## config.mk

```make
export PLATFORM = ihp-sg13g2
export DESIGN_NAME = id_stage_pipe
export DESIGN_NICKNAME = d
export VERILOG_FILES = /design/src/rtl/mips_defs.sv /design/src/rtl/id_decode.sv /design/src/rtl/id_stage_pipe.sv
export SDC_FILE = /design/constraint.sdc
export NUM_CORES = 1
export LEC_CHECK = 0
export ABC_AREA = 1
export BUFFER_PORTS_ARGS = -buffer_cell sg13g2_buf_1
export CAP_MARGIN = 40
export CORE_UTILIZATION = 40
export CTS_BUF_LIST = sg13g2_buf_8
export CTS_CLUSTER_SIZE = 6
export DETAILED_ROUTE_END_ITERATION = 8
export MAX_ROUTING_LAYER = Metal4
export PLACE_DENSITY = 0.76
export SLEW_MARGIN = 15
export SYNTH_ARGS = -nofsm -noshare
export SYNTH_HDL_FRONTEND = slang
export SYNTH_SLANG_ARGS = --single-unit
```

## constraint.sdc

```tcl
create_clock -name clk -period 2 [get_ports clk]
set_input_delay 0.4 -clock clk [delete_from_list [all_inputs] [get_ports clk]]
set_output_delay 0.4 -clock clk [all_outputs]
set_load 0.01 [all_outputs]
```

## src/rtl/mips_defs.sv

```systemverilog
// Shared MIPS decode definitions: opcode encodings, default widths, hazard FSM states.
package mips_defs;

    localparam int INST_W_DEF  = 32;
    localparam int DATA_W_DEF  = 32;
    localparam int RADDR_W_DEF = 5;
    localparam int OP_W        = 6;

    localparam logic [OP_W-1:0] OP_RTYPE = 6'b000000;
    localparam logic [OP_W-1:0] OP_ADDI  = 6'b001000;
    localparam logic [OP_W-1:0] OP_ANDI  = 6'b001100;
    localparam logic [OP_W-1:0] OP_ORI   = 6'b001101;
    localparam logic [OP_W-1:0] OP_XORI  = 6'b001110;
    localparam logic [OP_W-1:0] OP_LUI   = 6'b001111;
    localparam logic [OP_W-1:0] OP_LW    = 6'b100011;
    localparam logic [OP_W-1:0] OP_SW    = 6'b101011;

    typedef enum logic {
        ST_RUN   = 1'b0,
        ST_STALL = 1'b1
    } hz_state_e;

endpackage

```

## src/rtl/id_decode.sv

```systemverilog
// Pure combinational instruction decoder: opcode -> read enables, destination, immediate.
module id_decode
    import mips_defs::*;
#(
    parameter int INST_W  = 32,
    parameter int DATA_W  = 32,
    parameter int RADDR_W = 5
) (
    input  logic [INST_W-1:0]  inst,
    output logic [OP_W-1:0]    op,
    output logic [RADDR_W-1:0] rs,
    output logic [RADDR_W-1:0] rt,
    output logic [RADDR_W-1:0] dst,
    output logic               rd_a,
    output logic               rd_b,
    output logic               use_imm,
    output logic               wr,
    output logic               load,
    output logic               store,
    output logic [DATA_W-1:0]  imm
);

    logic [15:0] imm16;

    assign op    = inst[31:26];
    assign rs    = inst[21 +: RADDR_W];
    assign rt    = inst[16 +: RADDR_W];
    assign imm16 = inst[15:0];

    // Opcode table; unknown opcodes leave every control at 0 (NOP).
    always_comb begin
        rd_a    = 1'b0;
        rd_b    = 1'b0;
        use_imm = 1'b0;
        wr      = 1'b0;
        load    = 1'b0;
        store   = 1'b0;
        dst     = '0;
        imm     = '0;
        case (op)
            OP_RTYPE: begin
                rd_a = 1'b1;
                rd_b = 1'b1;
                wr   = 1'b1;
                dst  = inst[11 +: RADDR_W];
            end
            OP_ADDI: begin
                rd_a    = 1'b1;
                use_imm = 1'b1;
                wr      = 1'b1;
                dst     = rt;
                imm     = {{(DATA_W-16){imm16[15]}}, imm16};
            end
            OP_ANDI, OP_ORI, OP_XORI: begin
                rd_a    = 1'b1;
                use_imm = 1'b1;
                wr      = 1'b1;
                dst     = rt;
                imm     = DATA_W'(imm16);
            end
            OP_LUI: begin
                use_imm = 1'b1;
                wr      = 1'b1;
                dst     = rt;
                imm     = DATA_W'({imm16, 16'h0000});
            end
            OP_LW: begin
                rd_a    = 1'b1;
                use_imm = 1'b1;
                wr      = 1'b1;
                load    = 1'b1;
                dst     = rt;
                imm     = {{(DATA_W-16){imm16[15]}}, imm16};
            end
            OP_SW: begin
                rd_a    = 1'b1;
                rd_b    = 1'b1;
                use_imm = 1'b1;
                store   = 1'b1;
                imm     = {{(DATA_W-16){imm16[15]}}, imm16};
            end
            default: ;
        endcase
    end

endmodule

```

## src/rtl/id_stage_pipe.sv

```systemverilog
// Registered decode stage: operand fetch with EX/MEM forwarding, load-use stall, ID/EX register.
module id_stage_pipe
    import mips_defs::*;
#(
    parameter int          INST_W  = 32,
    parameter int          DATA_W  = 32,
    parameter int          RADDR_W = 5,
    parameter int unsigned FWD_EN  = 1
) (
    input  logic               clk,
    input  logic               rst,
    input  logic               in_valid,
    output logic               in_ready,
    input  logic [INST_W-1:0]  inst,
    input  logic               flush,
    output logic               regaRd,
    output logic               regbRd,
    output logic [RADDR_W-1:0] regaAddr,
    output logic [RADDR_W-1:0] regbAddr,
    input  logic [DATA_W-1:0]  regaData_i,
    input  logic [DATA_W-1:0]  regbData_i,
    input  logic               ex_wr,
    input  logic [RADDR_W-1:0] ex_addr,
    input  logic [DATA_W-1:0]  ex_data,
    input  logic               ex_load,
    input  logic               mem_wr,
    input  logic [RADDR_W-1:0] mem_addr,
    input  logic [DATA_W-1:0]  mem_data,
    output logic               out_valid,
    input  logic               out_ready,
    output logic [OP_W-1:0]    op,
    output logic [DATA_W-1:0]  regaData,
    output logic [DATA_W-1:0]  regbData,
    output logic [DATA_W-1:0]  stData,
    output logic               regcWr,
    output logic [RADDR_W-1:0] regcAddr,
    output logic               isLoad
);

    localparam bit FWD = (FWD_EN != 0);

    logic [OP_W-1:0]    dec_op;
    logic [RADDR_W-1:0] dec_rs, dec_rt, dec_dst;
    logic               dec_rd_a, dec_rd_b, dec_use_imm, dec_wr, dec_load, dec_store;
    logic [DATA_W-1:0]  dec_imm;
    logic [DATA_W-1:0]  val_a, val_b;
    logic               hazard, stall, advance, wr_eff;
    hz_state_e          state;

    id_decode #(
        .INST_W  (INST_W),
        .DATA_W  (DATA_W),
        .RADDR_W (RADDR_W)
    ) u_decode (
        .inst    (inst),
        .op      (dec_op),
        .rs      (dec_rs),
        .rt      (dec_rt),
        .dst     (dec_dst),
        .rd_a    (dec_rd_a),
        .rd_b    (dec_rd_b),
        .use_imm (dec_use_imm),
        .wr      (dec_wr),
        .load    (dec_load),
        .store   (dec_store),
        .imm     (dec_imm)
    );

    assign regaRd   = dec_rd_a;
    assign regbRd   = dec_rd_b;
    assign regaAddr = dec_rs;
    assign regbAddr = dec_rt;

    // Operand resolution: $0 is hard zero, then EX (non-load) beats MEM beats register file.
    always_comb begin
        val_a = '0;
        val_b = '0;
        if (dec_rd_a && dec_rs != '0) begin
            if (FWD && ex_wr && !ex_load && dec_rs == ex_addr)
                val_a = ex_data;
            else if (FWD && mem_wr && dec_rs == mem_addr)
                val_a = mem_data;
            else
                val_a = regaData_i;
        end
        if (dec_rd_b && dec_rt != '0) begin
            if (FWD && ex_wr && !ex_load && dec_rt == ex_addr)
                val_b = ex_data;
            else if (FWD && mem_wr && dec_rt == mem_addr)
                val_b = mem_data;
            else
                val_b = regbData_i;
        end
    end

    assign hazard   = in_valid && ex_load && ex_wr && (ex_addr != '0) &&
                      ((dec_rd_a && dec_rs == ex_addr) || (dec_rd_b && dec_rt == ex_addr));
    assign stall    = hazard && !flush;
    assign advance  = !out_valid || out_ready;
    assign in_ready = advance && !stall;
    assign wr_eff   = dec_wr && (dec_dst != '0);

    // Hazard FSM and ID/EX register; a stalled slot drains as a bubble when EX accepts.
    always_ff @(posedge clk) begin
        if (rst) begin
            state     <= ST_RUN;
            out_valid <= 1'b0;
            op        <= '0;
            regaData  <= '0;
            regbData  <= '0;
            stData    <= '0;
            regcWr    <= 1'b0;
            regcAddr  <= '0;
            isLoad    <= 1'b0;
        end else begin
            case (state)
                ST_RUN:   if (stall)  state <= ST_STALL;
                ST_STALL: if (!stall) state <= ST_RUN;
                default:  state <= ST_RUN;
            endcase
            if (flush) begin
                out_valid <= 1'b0;
            end else if (advance) begin
                if (in_valid && !stall) begin
                    out_valid <= 1'b1;
                    op        <= dec_op;
                    regaData  <= val_a;
                    regbData  <= dec_use_imm ? dec_imm : val_b;
                    stData    <= dec_store ? val_b : '0;
                    regcWr    <= wr_eff;
                    regcAddr  <= wr_eff ? dec_dst : '0;
                    isLoad    <= dec_load;
                end else begin
                    out_valid <= 1'b0;
                end
            end
        end
    end

endmodule
```

==> out/results.tsv, run 1 <==
metric	value	unit
slew_violations	0	
antenna_found_initial	0	
post-place-ws	-81.54	ps
die_area	55920	um2
metal2_usage	27.69	%
rr_endpoint	regbData[16]	
grt_max_degree	17	
pwr-share-clk	22.4	%
critPathLaunch	inst[30]	
gp_congestion	0.7671	
first_pass_iters	4	
vdd_drop_max	4.551	mV
cp_data_arrival_time	1970	ps
cts_buffer_depth	2	
gr-usage-metal3	18.67	%
tapcell.inserted	0	
path_common_cell	nand2_2	
yosysWarnings	1	
overflow	0	
yosysSeqAreaShare	33.19	%
start_util	41.07	%
power_leakage	1317	nW
drc	0	
syn_to_final_growth	21.88	%
root_buffer	buf_8	
rsz0062_at_grt	false	
clock-sinks	110	
top_usage_layer	Metal2	
wirelength	49.58	mm
synth_seq_cells	110	
instances_no_fill	1736	
maxSlewHeadroom	89.91	%
rows	52	
cts_tree	done	
min_period	1851	ps
ant_nets	0	
drt-wirelength-per-cell	28.56	um
reg2reg_from	out_valid	
p_seq_share	59.1	%
antenna-diode-count	0	
io-pin-count	301	
cap_violations	0	
layout_commonest_cell	buf_1	
nNetsFinal	1914	
critPathMaxFanout	7	
powerDensity	270.8	nW/um2
first_global_vias	9821	
via_per_inst	5.547	
status	complete, but fails checks	
crit_chain	buf_1 > inv_2 > nand2_1 > nor2_2 > nand2_2 > nand2_2 > nor2b_2 > nand3_1 > nand2_1 > nand2_2 > nand2_2 > nand3_1 > buf_8 > buf_1 > buf_2 > nand2b_1 > nand2_1 > nor2b_1	
slowest_delay	170	ps
fmax	540.2	MHz
crit_path_end_kind	flop	
switching_share	22.19	%
layout_setup_ws	148.8	ps
drv_fanout	1	
cts-resized-gates	0	
crit_path_start_kind	input port	
max_slew.worst_pin.slew	253.0	ps
internal_power	0.004169	W
fp.dieH	236.5	um
grt_pass1_wl	72.01	mm
avgSynthCellArea	13.04	um2
via_count	9630	
holdCritPathClass	in -> reg	
die_w	236.5	um
drive_above_1_share	19.87	%
r2r_setup_slack	780	ps
netlist_area	16240	um2
hold_buffers	0	
cpMaxStageDelayCell	nand3_1	
fin_crit_sh	92.56	%
violations	max-fanout violations	
fp.coreArea	39530	um2
clk_pin_slew	40	ps
crit_end	regbData[16]	
rr_worst_depth	9	
finalClockSkew	6.061	ps
dp_hpwl	43.40	mm
ys_types	29	
portBuffers	300	
placedCellCount	1715	
worstSetupPathType	in -> reg	
layout.cells.most_common_list	406 x buf_1, 234 x nand2_1, 131 x nand3_1	
power_frac_comb	18.5	%
p_switching	0.001189	W
clk_latency	240	ps
track_usage	15.93	%
cts_setup_buffers	0	
cts_buffers	17	
setup_viol_count_final	0	
hold_viol	0	
first_iter_violations	663	
grt.metal4_usage	0.7288	%
syn_inst	1245	
required	2120	ps
htreeDepth	4	
==> power by group through the flow <==
stage          Combinational, W  Clock (W)  Sequential (W)
3_5_place_dp           0.000979          0         0.00320
3_3_place_gp           0.000963          0         0.00319
2_1_floorplan          0.000613          0         0.00322
5_1_grt                 0.00109    0.00129         0.00318
6_report               0.000989    0.00120         0.00317
4_1_cts                0.000984    0.00122         0.00317
==> sequential cells by signal, summed over array words and instances (netlist names) <==
register	cells
isLoad	1
op	6
out_valid	1
regaData	32
regbData	32
regcAddr	5
regcWr	1
stData	32
==> logic make-up after synthesis <==
logic type	share of synthesized area (%)
compound gates	6.313
xor+xnor	1.073
buf+inv	10.54
flops	33.19
other cells	0.04470
simple gates	48.84
==> synthesized netlist by cell type <==
master / number / area share (%)
nand2_1: 234 / 10
nor4_1: 1 / 0.067
nand3_1: 131 / 7.3
nor3_1: 38 / 2.1
nor2b_2: 23 / 1.8
a21oi_2: 7 / 0.63
a22oi_1: 4 / 0.27
nor2_1: 99 / 4.4
o21ai_1: 63 / 3.5
buf_16: 10 / 2.8
nand2b_2: 83 / 7.4
nor3_2: 1 / 0.10
xor2_1: 8 / 0.72
nor2_2: 71 / 4.8
buf_2: 19 / 1.1
buf_8: 11 / 1.6
buf_4: 5 / 0.45
xnor2_1: 4 / 0.36
buf_1: 55 / 2.5
or2_1: 1 / 0.056
dfrbpq_1: 110 / 33
and2_1: 1 / 0.056
nor2b_1: 40 / 2.2
inv_1: 61 / 2.0
tiehi: 1 / 0.045
inv_2: 3 / 0.13
a21oi_1: 34 / 1.9
nand2b_1: 44 / 2.5
nand2_2: 83 / 5.6
==> per-stage QoR <==
stage                     util [%]  power (W)  instance area (um2)  hold WS, ps  setup TNS, ps
after detailed placement     48.98   0.004178                19360        337.3          -1999
after CTS                    50.02   0.005371                19780        272.3              0
final                        50.06   0.005359                19790        296.6              0
after global routing         50.06   0.005555                19790        273.6              0
after global placement       48.98   0.004157                19360        332.3         -695.6
after floorplan                  -   0.003830                17030        349.0              0
==> area by class of cell <==
type	count	area (um2)
Sequential cell	110	5389
Inverter	64	353.8
Clock inverter	2	10.89
Clock buffer	17	401.0
Multi-Input combinational cell	970	9130
Timing Repair Buffer	463	3707
Fill cell	2472	19740
Tie cell	110	798.3
==> how the worst min path moves through the flow <==
stage / slack [ps] / depth (start not counted) / from / to
after floorplan: 350 / 3 / isLoad / isLoad
after global placement: 330 / 3 / regaData[2] / regaData[2]
after detailed placement: 340 / 3 / regbData[26] / regbData[26]
after CTS: 270 / 2 / flush / out_valid
final: 300 / 2 / flush / out_valid
after global routing: 270 / 2 / rst / out_valid
==> routing by layer <==
layer	part of all wire (%)	wire [um]
Metal5	0	0
Metal4	6.7	3323
Metal3	45	22170
Metal2	49	24090
==> worst max-delay path: cells and delay by family <==
kind                   cells  cell delay [ps]
AND/OR/NAND/NOR           13             1000
buffers and inverters      5              570
Note: power is estimated with default switching activity, not from simulation.
==> inputs of run 2 (changes only) <==
--- a/config.mk
+++ b/config.mk
@@ -8,12 +8,12 @@
 export ABC_AREA = 1
 export BUFFER_PORTS_ARGS = -buffer_cell sg13g2_buf_1
 export CAP_MARGIN = 40
-export CORE_UTILIZATION = 40
+export CORE_UTILIZATION = 25
 export CTS_BUF_LIST = sg13g2_buf_8
 export CTS_CLUSTER_SIZE = 6
 export DETAILED_ROUTE_END_ITERATION = 8
 export MAX_ROUTING_LAYER = Metal4
-export PLACE_DENSITY = 0.76
+export PLACE_DENSITY = 0.56
 export SLEW_MARGIN = 15
 export SYNTH_ARGS = -nofsm -noshare
 export SYNTH_HDL_FRONTEND = slang
==> out/results.tsv, run 2 (same netlist as run 1, synthesis figures left out) <==
metric	value	unit	change
status	complete, but fails checks		unchanged
violations	max-fanout violations		unchanged
cap_violations	0		unchanged
tapcell.inserted	0		unchanged
rsz0062_at_grt	false		unchanged
drt-wirelength-per-cell	32.03	um	was 28.56 um
root_buffer	buf_8		unchanged
min_period	1760	ps	was 1851 ps
max_slew.worst_pin.slew	298.2	ps	was 253.0 ps
maxSlewHeadroom	88.11	%	was 89.91%
finalSetupTns	0	ps	unchanged
overflow	0		unchanged
cts_tree	done		unchanged
first_global_vias	9951		was 9821
powerDensity	270.4	nW/um2	was 270.8 nW/um2
holdCritPathClass	in -> reg		unchanged
drv_fanout	1		unchanged
htreeDepth	4		unchanged
first_pass_iters	4		unchanged
layout.cells.most_common_list	395 x buf_1, 234 x nand2_1, 131 x nand3_1		was 406 x buf_1, 234 x nand2_1, 131 x nand3_1
worstSetupPathType	in -> out		was in -> reg
antenna_found_initial	0		unchanged
clk_pin_slew	40	ps	about the same
clock-sinks	110		unchanged
grt_pass1_wl	78.80	mm	was 72.01 mm
first_iter_violations	581		was 663
wirelength	55.76	mm	was 49.58 mm
cts-resized-gates	0		unchanged
via_count	9444		was 9630
fmax	568.3	MHz	was 540.2 MHz
r2r_setup_slack	760	ps	was 780 ps
largestRegisters	regaData: 32 flops, regbData: 32 flops, stData: 32 flops		unchanged
ant_nets	0		unchanged
cp_data_arrival_time	1360	ps	was 1970 ps
gp_congestion	0.7461		was 0.7671
clk_latency	250	ps	was 240 ps
rows	67		was 52
cpMaxStageDelayCell	a21oi_1		was nand3_1
crit_path_end_kind	output port		was flop
via_per_inst	5.424		was 5.547
hold_start	flush		unchanged
drc	0		unchanged
path_common_cell	buf_1		was nand2_2
hold_viol	0		unchanged
hold_buffers	0		unchanged
antenna-diode-count	0		unchanged
crit_path_start_kind	input port		unchanged
hold_slack	292.5	ps	was 296.6 ps
worstHoldPathCells	2		unchanged
crit_buf_inv	4		was 5
portBuffers	300		unchanged
layout_commonest_cell	buf_1		unchanged
required	1600	ps	was 2120 ps
reg2reg_from	out_valid		unchanged
io-pin-count	301		unchanged
fillers	4535		was 2472
slowest_delay	210	ps	was 170 ps
cts_buffer_depth	2		unchanged
nNetsFinal	1919		was 1914
setup_viol_count_final	0		unchanged
fin_crit_sh	87.98	%	was 92.56%
grt_max_degree	17		unchanged
critical_path.top_delay_family	buffers and inverters		was simple AND/OR/NAND/NOR gates
die_area	84010	um2	was 55920 um2
crit_chain	buf_1 > nor2b_1 > buf_2 > nand3_1 > a21oi_1 > buf_1 > a21oi_2 > buf_1		was buf_1 > inv_2 > nand2_1 > nor2_2 > nand2_2 > nand2_2 > nor2b_2 > nand3_1 > nand2_1 > nand2_2 > nand2_2 > nand3_1 > buf_8 > buf_1 > buf_2 > nand2b_1 > nand2_1 > nor2b_1
vdd_drop_max	11.15	mV	was 4.551 mV
cts_setup_buffers	0		unchanged
cts_buffers	17		unchanged
p_total	0.005392	W	was 0.005359 W
multi_input_area	9130	um2	unchanged
drive_above_1_share	20.74	%	was 19.87%
rr_endpoint	op[1]		was regbData[16]
final_util	30.95	%	was 50.06%
track_usage	11.97	%	was 15.93%
power_leakage	2841	nW	was 1317 nW
worst_hold_path.endpoint	out_valid		unchanged
start_util	25.20	%	was 41.07%
rr_worst_depth	9		unchanged
critPathMaxFanout	4		was 7
dp_hpwl	49.31	mm	was 43.40 mm
finalClockSkew	7.124	ps	was 6.061 ps
syn_to_final_growth	22.82	%	was 21.88%
die_w	289.9	um	was 236.5 um
fp.dieH	289.9	um	was 236.5 um
fp.coreArea	64430	um2	was 39530 um2
slew_violations	0		unchanged
layout.area.seq	5389	um2	unchanged
## run 2: layer usage
layer	routed length, um	GRT usage (%)	share of wire, %
Metal2	26920	20.18	48
Metal3	26130	14.59	47
Metal4	2705	0.4181	4.9
Metal5	0	-	0
## run 2: report_power, final
group,internal [W],switching (W)
sequential,0.00313,0.0000401
clock,0.000625,0.000592
combinational,0.000425,0.000579
total,0.00418,0.00121
## run 2: cell type report
| cell class | instances | share of cell area [%] |
|---|---|---|
| Multi-Input combinational cell | 970 | 45.78 |
| Sequential cell | 110 | 27.02 |
| Clock buffer | 17 | 2.011 |
| Tie cell | 110 | 4.003 |
| Timing Repair Buffer | 468 | 19.35 |
| Clock inverter | 2 | 0.05459 |
| Inverter | 64 | 1.774 |
## run 2: how the worst max path moves through the flow
stage	start	endpoint	slack [ps]	depth (start not counted)
2_1_floorplan	inst[30]	regaData[31]	380	17
3_3_place_gp	inst[17]	regbData[30]	40	14
3_5_place_dp	inst[29]	regaData[13]	50	15
4_1_cts	in_valid	in_ready	180	8
5_1_grt	in_valid	in_ready	100	8
6_report	in_valid	in_ready	240	8
## run 2: through the flow
step / cell area (um2) / cells / setup WS [ps]
final: 19940 / 1741 / 240.4
after CTS: 19940 / 1741 / 178.7
after global placement: 19530 / 1722 / 43.16
after global routing: 19940 / 1741 / 103.8
after detailed placement: 19530 / 1722 / 45.49
after floorplan: 17030 / 1354 / 376.9
==> inputs of run 3 (changes only) <==
--- a/config.mk
+++ b/config.mk
@@ -5,7 +5,6 @@
 export SDC_FILE = /design/constraint.sdc
 export NUM_CORES = 1
 export LEC_CHECK = 0
-export ABC_AREA = 1
 export BUFFER_PORTS_ARGS = -buffer_cell sg13g2_buf_1
 export CAP_MARGIN = 40
 export CORE_UTILIZATION = 25
==> out/results.tsv, run 3 <==
metric	value	unit	change
status	complete, but fails checks		unchanged
violations	max-fanout violations		unchanged
min_period	1868	ps	was 1760 ps
fp.coreArea	55910	um2	was 64430 um2
pwr-share-clk	24.9	%	was 22.6%
post-place-ws	-63.62	ps	was 45.49 ps
crit_chain	buf_1 > xor2_1 > nor3_1 > and4_1 > a21o_1 > nor2b_1 > buf_1		was buf_1 > nor2b_1 > buf_2 > nand3_1 > a21oi_1 > buf_1 > a21oi_2 > buf_1
syn_to_final_growth	25.03	%	was 22.82%
synth_seq_cells	110		unchanged
via_per_inst	5.669		was 5.424
track_usage	11.55	%	was 11.97%
grt_pass1_wl	68.37	mm	was 78.80 mm
internal_power	0.003935	W	was 0.004179 W
layout.cells.most_common_list	386 x buf_1, 110 x dfrbpq_1, 110 x tiehi		was 395 x buf_1, 234 x nand2_1, 131 x nand3_1
first_iter_violations	371		was 581
fin_crit_sh	93.38	%	was 87.98%
final_util	32.00	%	was 30.95%
dp_hpwl	41.97	mm	was 49.31 mm
fillers	3802		was 4535
layout_setup_ws	132.4	ps	was 240.4 ps
grt.metal4_usage	0.1415	%	was 0.4181%
hold_buffers	0		unchanged
cts_tree	done		unchanged
wirelength	48.76	mm	was 55.76 mm
fmax	535.4	MHz	was 568.3 MHz
grt_max_degree	17		unchanged
io-pin-count	301		unchanged
cp_data_arrival_time	1470	ps	was 1360 ps
cap_violations	0		unchanged
ys_types	35		was 29
drv_fanout	1		unchanged
power_frac_comb	13.4	%	was 18.6%
ys.flop_type	dfrbpq_1		unchanged
vdd_drop_max	3.100	mV	was 11.15 mV
maxSlewHeadroom	86.42	%	was 88.11%
gp_congestion	0.7087		was 0.7461
holdCritPathClass	reg -> reg		was in -> reg
overflow	0		unchanged
required	1600	ps	about the same
critPathMaxFanout	5		was 4
start_util	25.60	%	was 25.20%
htreeDepth	4		unchanged
max_slew.worst_pin.slew	340.6	ps	was 298.2 ps
netlist_area	14310	um2	was 16240 um2
crit_path_start_kind	input port		unchanged
worstSetupPathType	in -> out		unchanged
path_common_cell	buf_1		unchanged
layout_commonest_cell	buf_1		unchanged
p_switching	0.001028	W	was 0.001211 W
slew_violations	0		unchanged
drt-wirelength-per-cell	35.72	um	was 32.03 um
synth_most_common_cell	dfrbpq_1		was nand2_1
via_count	7738		was 9444
yosysTopAreaCell	dfrbpq_1		unchanged
metal2_usage	20.03	%	was 20.18%
first_global_vias	8224		was 9951
yosysWarnings	1		unchanged
synth.top_cell.area_share	37.66	%	was 33.19%
slowest_delay	300	ps	was 210 ps
multi_input_area	7149	um2	was 9130 um2
rsz0062_at_grt	false		unchanged
crit_path_end_kind	output port		unchanged
syn_inst	886		was 1245
synth.area.top_cells	dfrbpq_1 38%, mux2_1 12%, nor3_2 7.1%		was dfrbpq_1 33%, nand2_1 10%, nand2b_2 7.4%
tapcell.inserted	0		unchanged
layout.area.seq	5389	um2	unchanged
die_area	75210	um2	was 84010 um2
clk_pin_slew	40	ps	about the same
cts_buffer_depth	2		unchanged
hold_slack	304.7	ps	was 292.5 ps
cts-resized-gates	0		unchanged
root_buffer	buf_8		unchanged
nNetsFinal	1543		was 1919
gr-usage-metal3	13.87	%	was 14.59%
antenna-diode-count	0		unchanged
switching_share	20.70	%	was 22.46%
synth_common_cells	110 x dfrbpq_1, 104 x inv_1, 94 x mux2_1, 66 x o21ai_1		was 234 x nand2_1, 131 x nand3_1, 110 x dfrbpq_1, 99 x nor2_1
portBuffers	300		unchanged
rows	62		was 67
cts_buffers	17		unchanged
fp.dieH	274.3	um	was 289.9 um
first_pass_iters	6		was 4
largestRegisters	regaData: 32 flops, regbData: 32 flops, stData: 32 flops		unchanged
avgSynthCellArea	16.15	um2	was 13.04 um2
drive_above_1_share	11.14	%	was 20.74%
drc	0		unchanged
finalClockSkew	11.42	ps	was 7.124 ps
ant_nets	0		unchanged
cts_setup_buffers	0		unchanged
p_seq_share	61.7	%	was 58.8%
antenna_found_initial	0		unchanged
clk_latency	250	ps	about the same
finalSetupTns	0	ps	unchanged
hold_viol	0		unchanged
clock-sinks	110		unchanged
top_usage_layer	Metal2		unchanged
power_leakage	2433	nW	was 2841 nW
yosysSeqAreaShare	37.66	%	was 33.19%
powerDensity	277.5	nW/um2	was 270.4 nW/um2
die_w	274.3	um	was 289.9 um
cpMaxStageDelayCell	nor3_1		was a21oi_1
setup_viol_count_final	0		unchanged
[run 3: per-stage QoR]
step                total power [W]  instances  instance area, um2
global route               0.005152       1365               17890
global placement           0.003758       1346               17480
detailed placement         0.003760       1346               17480
finish                     0.004966       1365               17890
floorplan                  0.003474        995               15100
CTS                        0.005001       1365               17890
[run 3: layout make-up]
type / instances / share of cell area [%]
clock inverter: 2 / 0.06085
timing repair buffer: 443 / 20.00
tie: 110 / 4.462
clock buffer: 17 / 2.241
multi-input combinational: 579 / 39.96
sequential: 110 / 30.12
inverter: 104 / 3.164
[run 3: routing by layer]
layer / vias to the layer above / wire (um)
Metal1: 3980 / -
Metal2: 3613 / 24980
Metal3: 145 / 22470
Metal4: 0 / 1309
Metal5: - / 0
[run 3: kinds of logic (layout without fill, tap and decap cells)]
family | count (synthesis) | count (layout) | share of synthesized area, %
and+or+nand+nor | 214 | 214 | 17.14
xor gates and xnor gates | 21 | 21 | 2.130
buffers and inverters | 196 | 566 | 12.34
AOI/OAI and AO/OA | 250 | 250 | 18.75
DFF | 110 | 110 | 37.66
muxes | 94 | 94 | 11.92
other | 1 | 110 | 0.05072
[run 3: path summary, 6_finish.rpt]
path / startpoint / end / slack [ps] / cells past startpoint
min: isLoad / isLoad / 300 / 2
min reg2reg: isLoad / isLoad / 300 / 2
max reg2reg: out_valid / stData[7] / 690 / 8
max: inst[17] / in_ready / 130 / 7
[run 3: power by group through the flow]
stage | logic, W | registers [W] | clock network, W
detailed placement | 0.000661 | 0.00310 | 0
finish | 0.000664 | 0.00307 | 0.00124
CTS | 0.000665 | 0.00306 | 0.00127
global route | 0.000735 | 0.00307 | 0.00135
floorplan | 0.000369 | 0.00310 | 0
global placement | 0.000660 | 0.00310 | 0
[run 3: critical path, delay by kind of cell]
| family | cells | cell delay (ps) |
|---|---|---|
| AO/OA/AOI/OAI | 1 | 110 |
| buffers and inverters | 2 | 220 |
| XOR/XNOR | 1 | 130 |
| AND/OR/NAND/NOR | 3 | 600 |
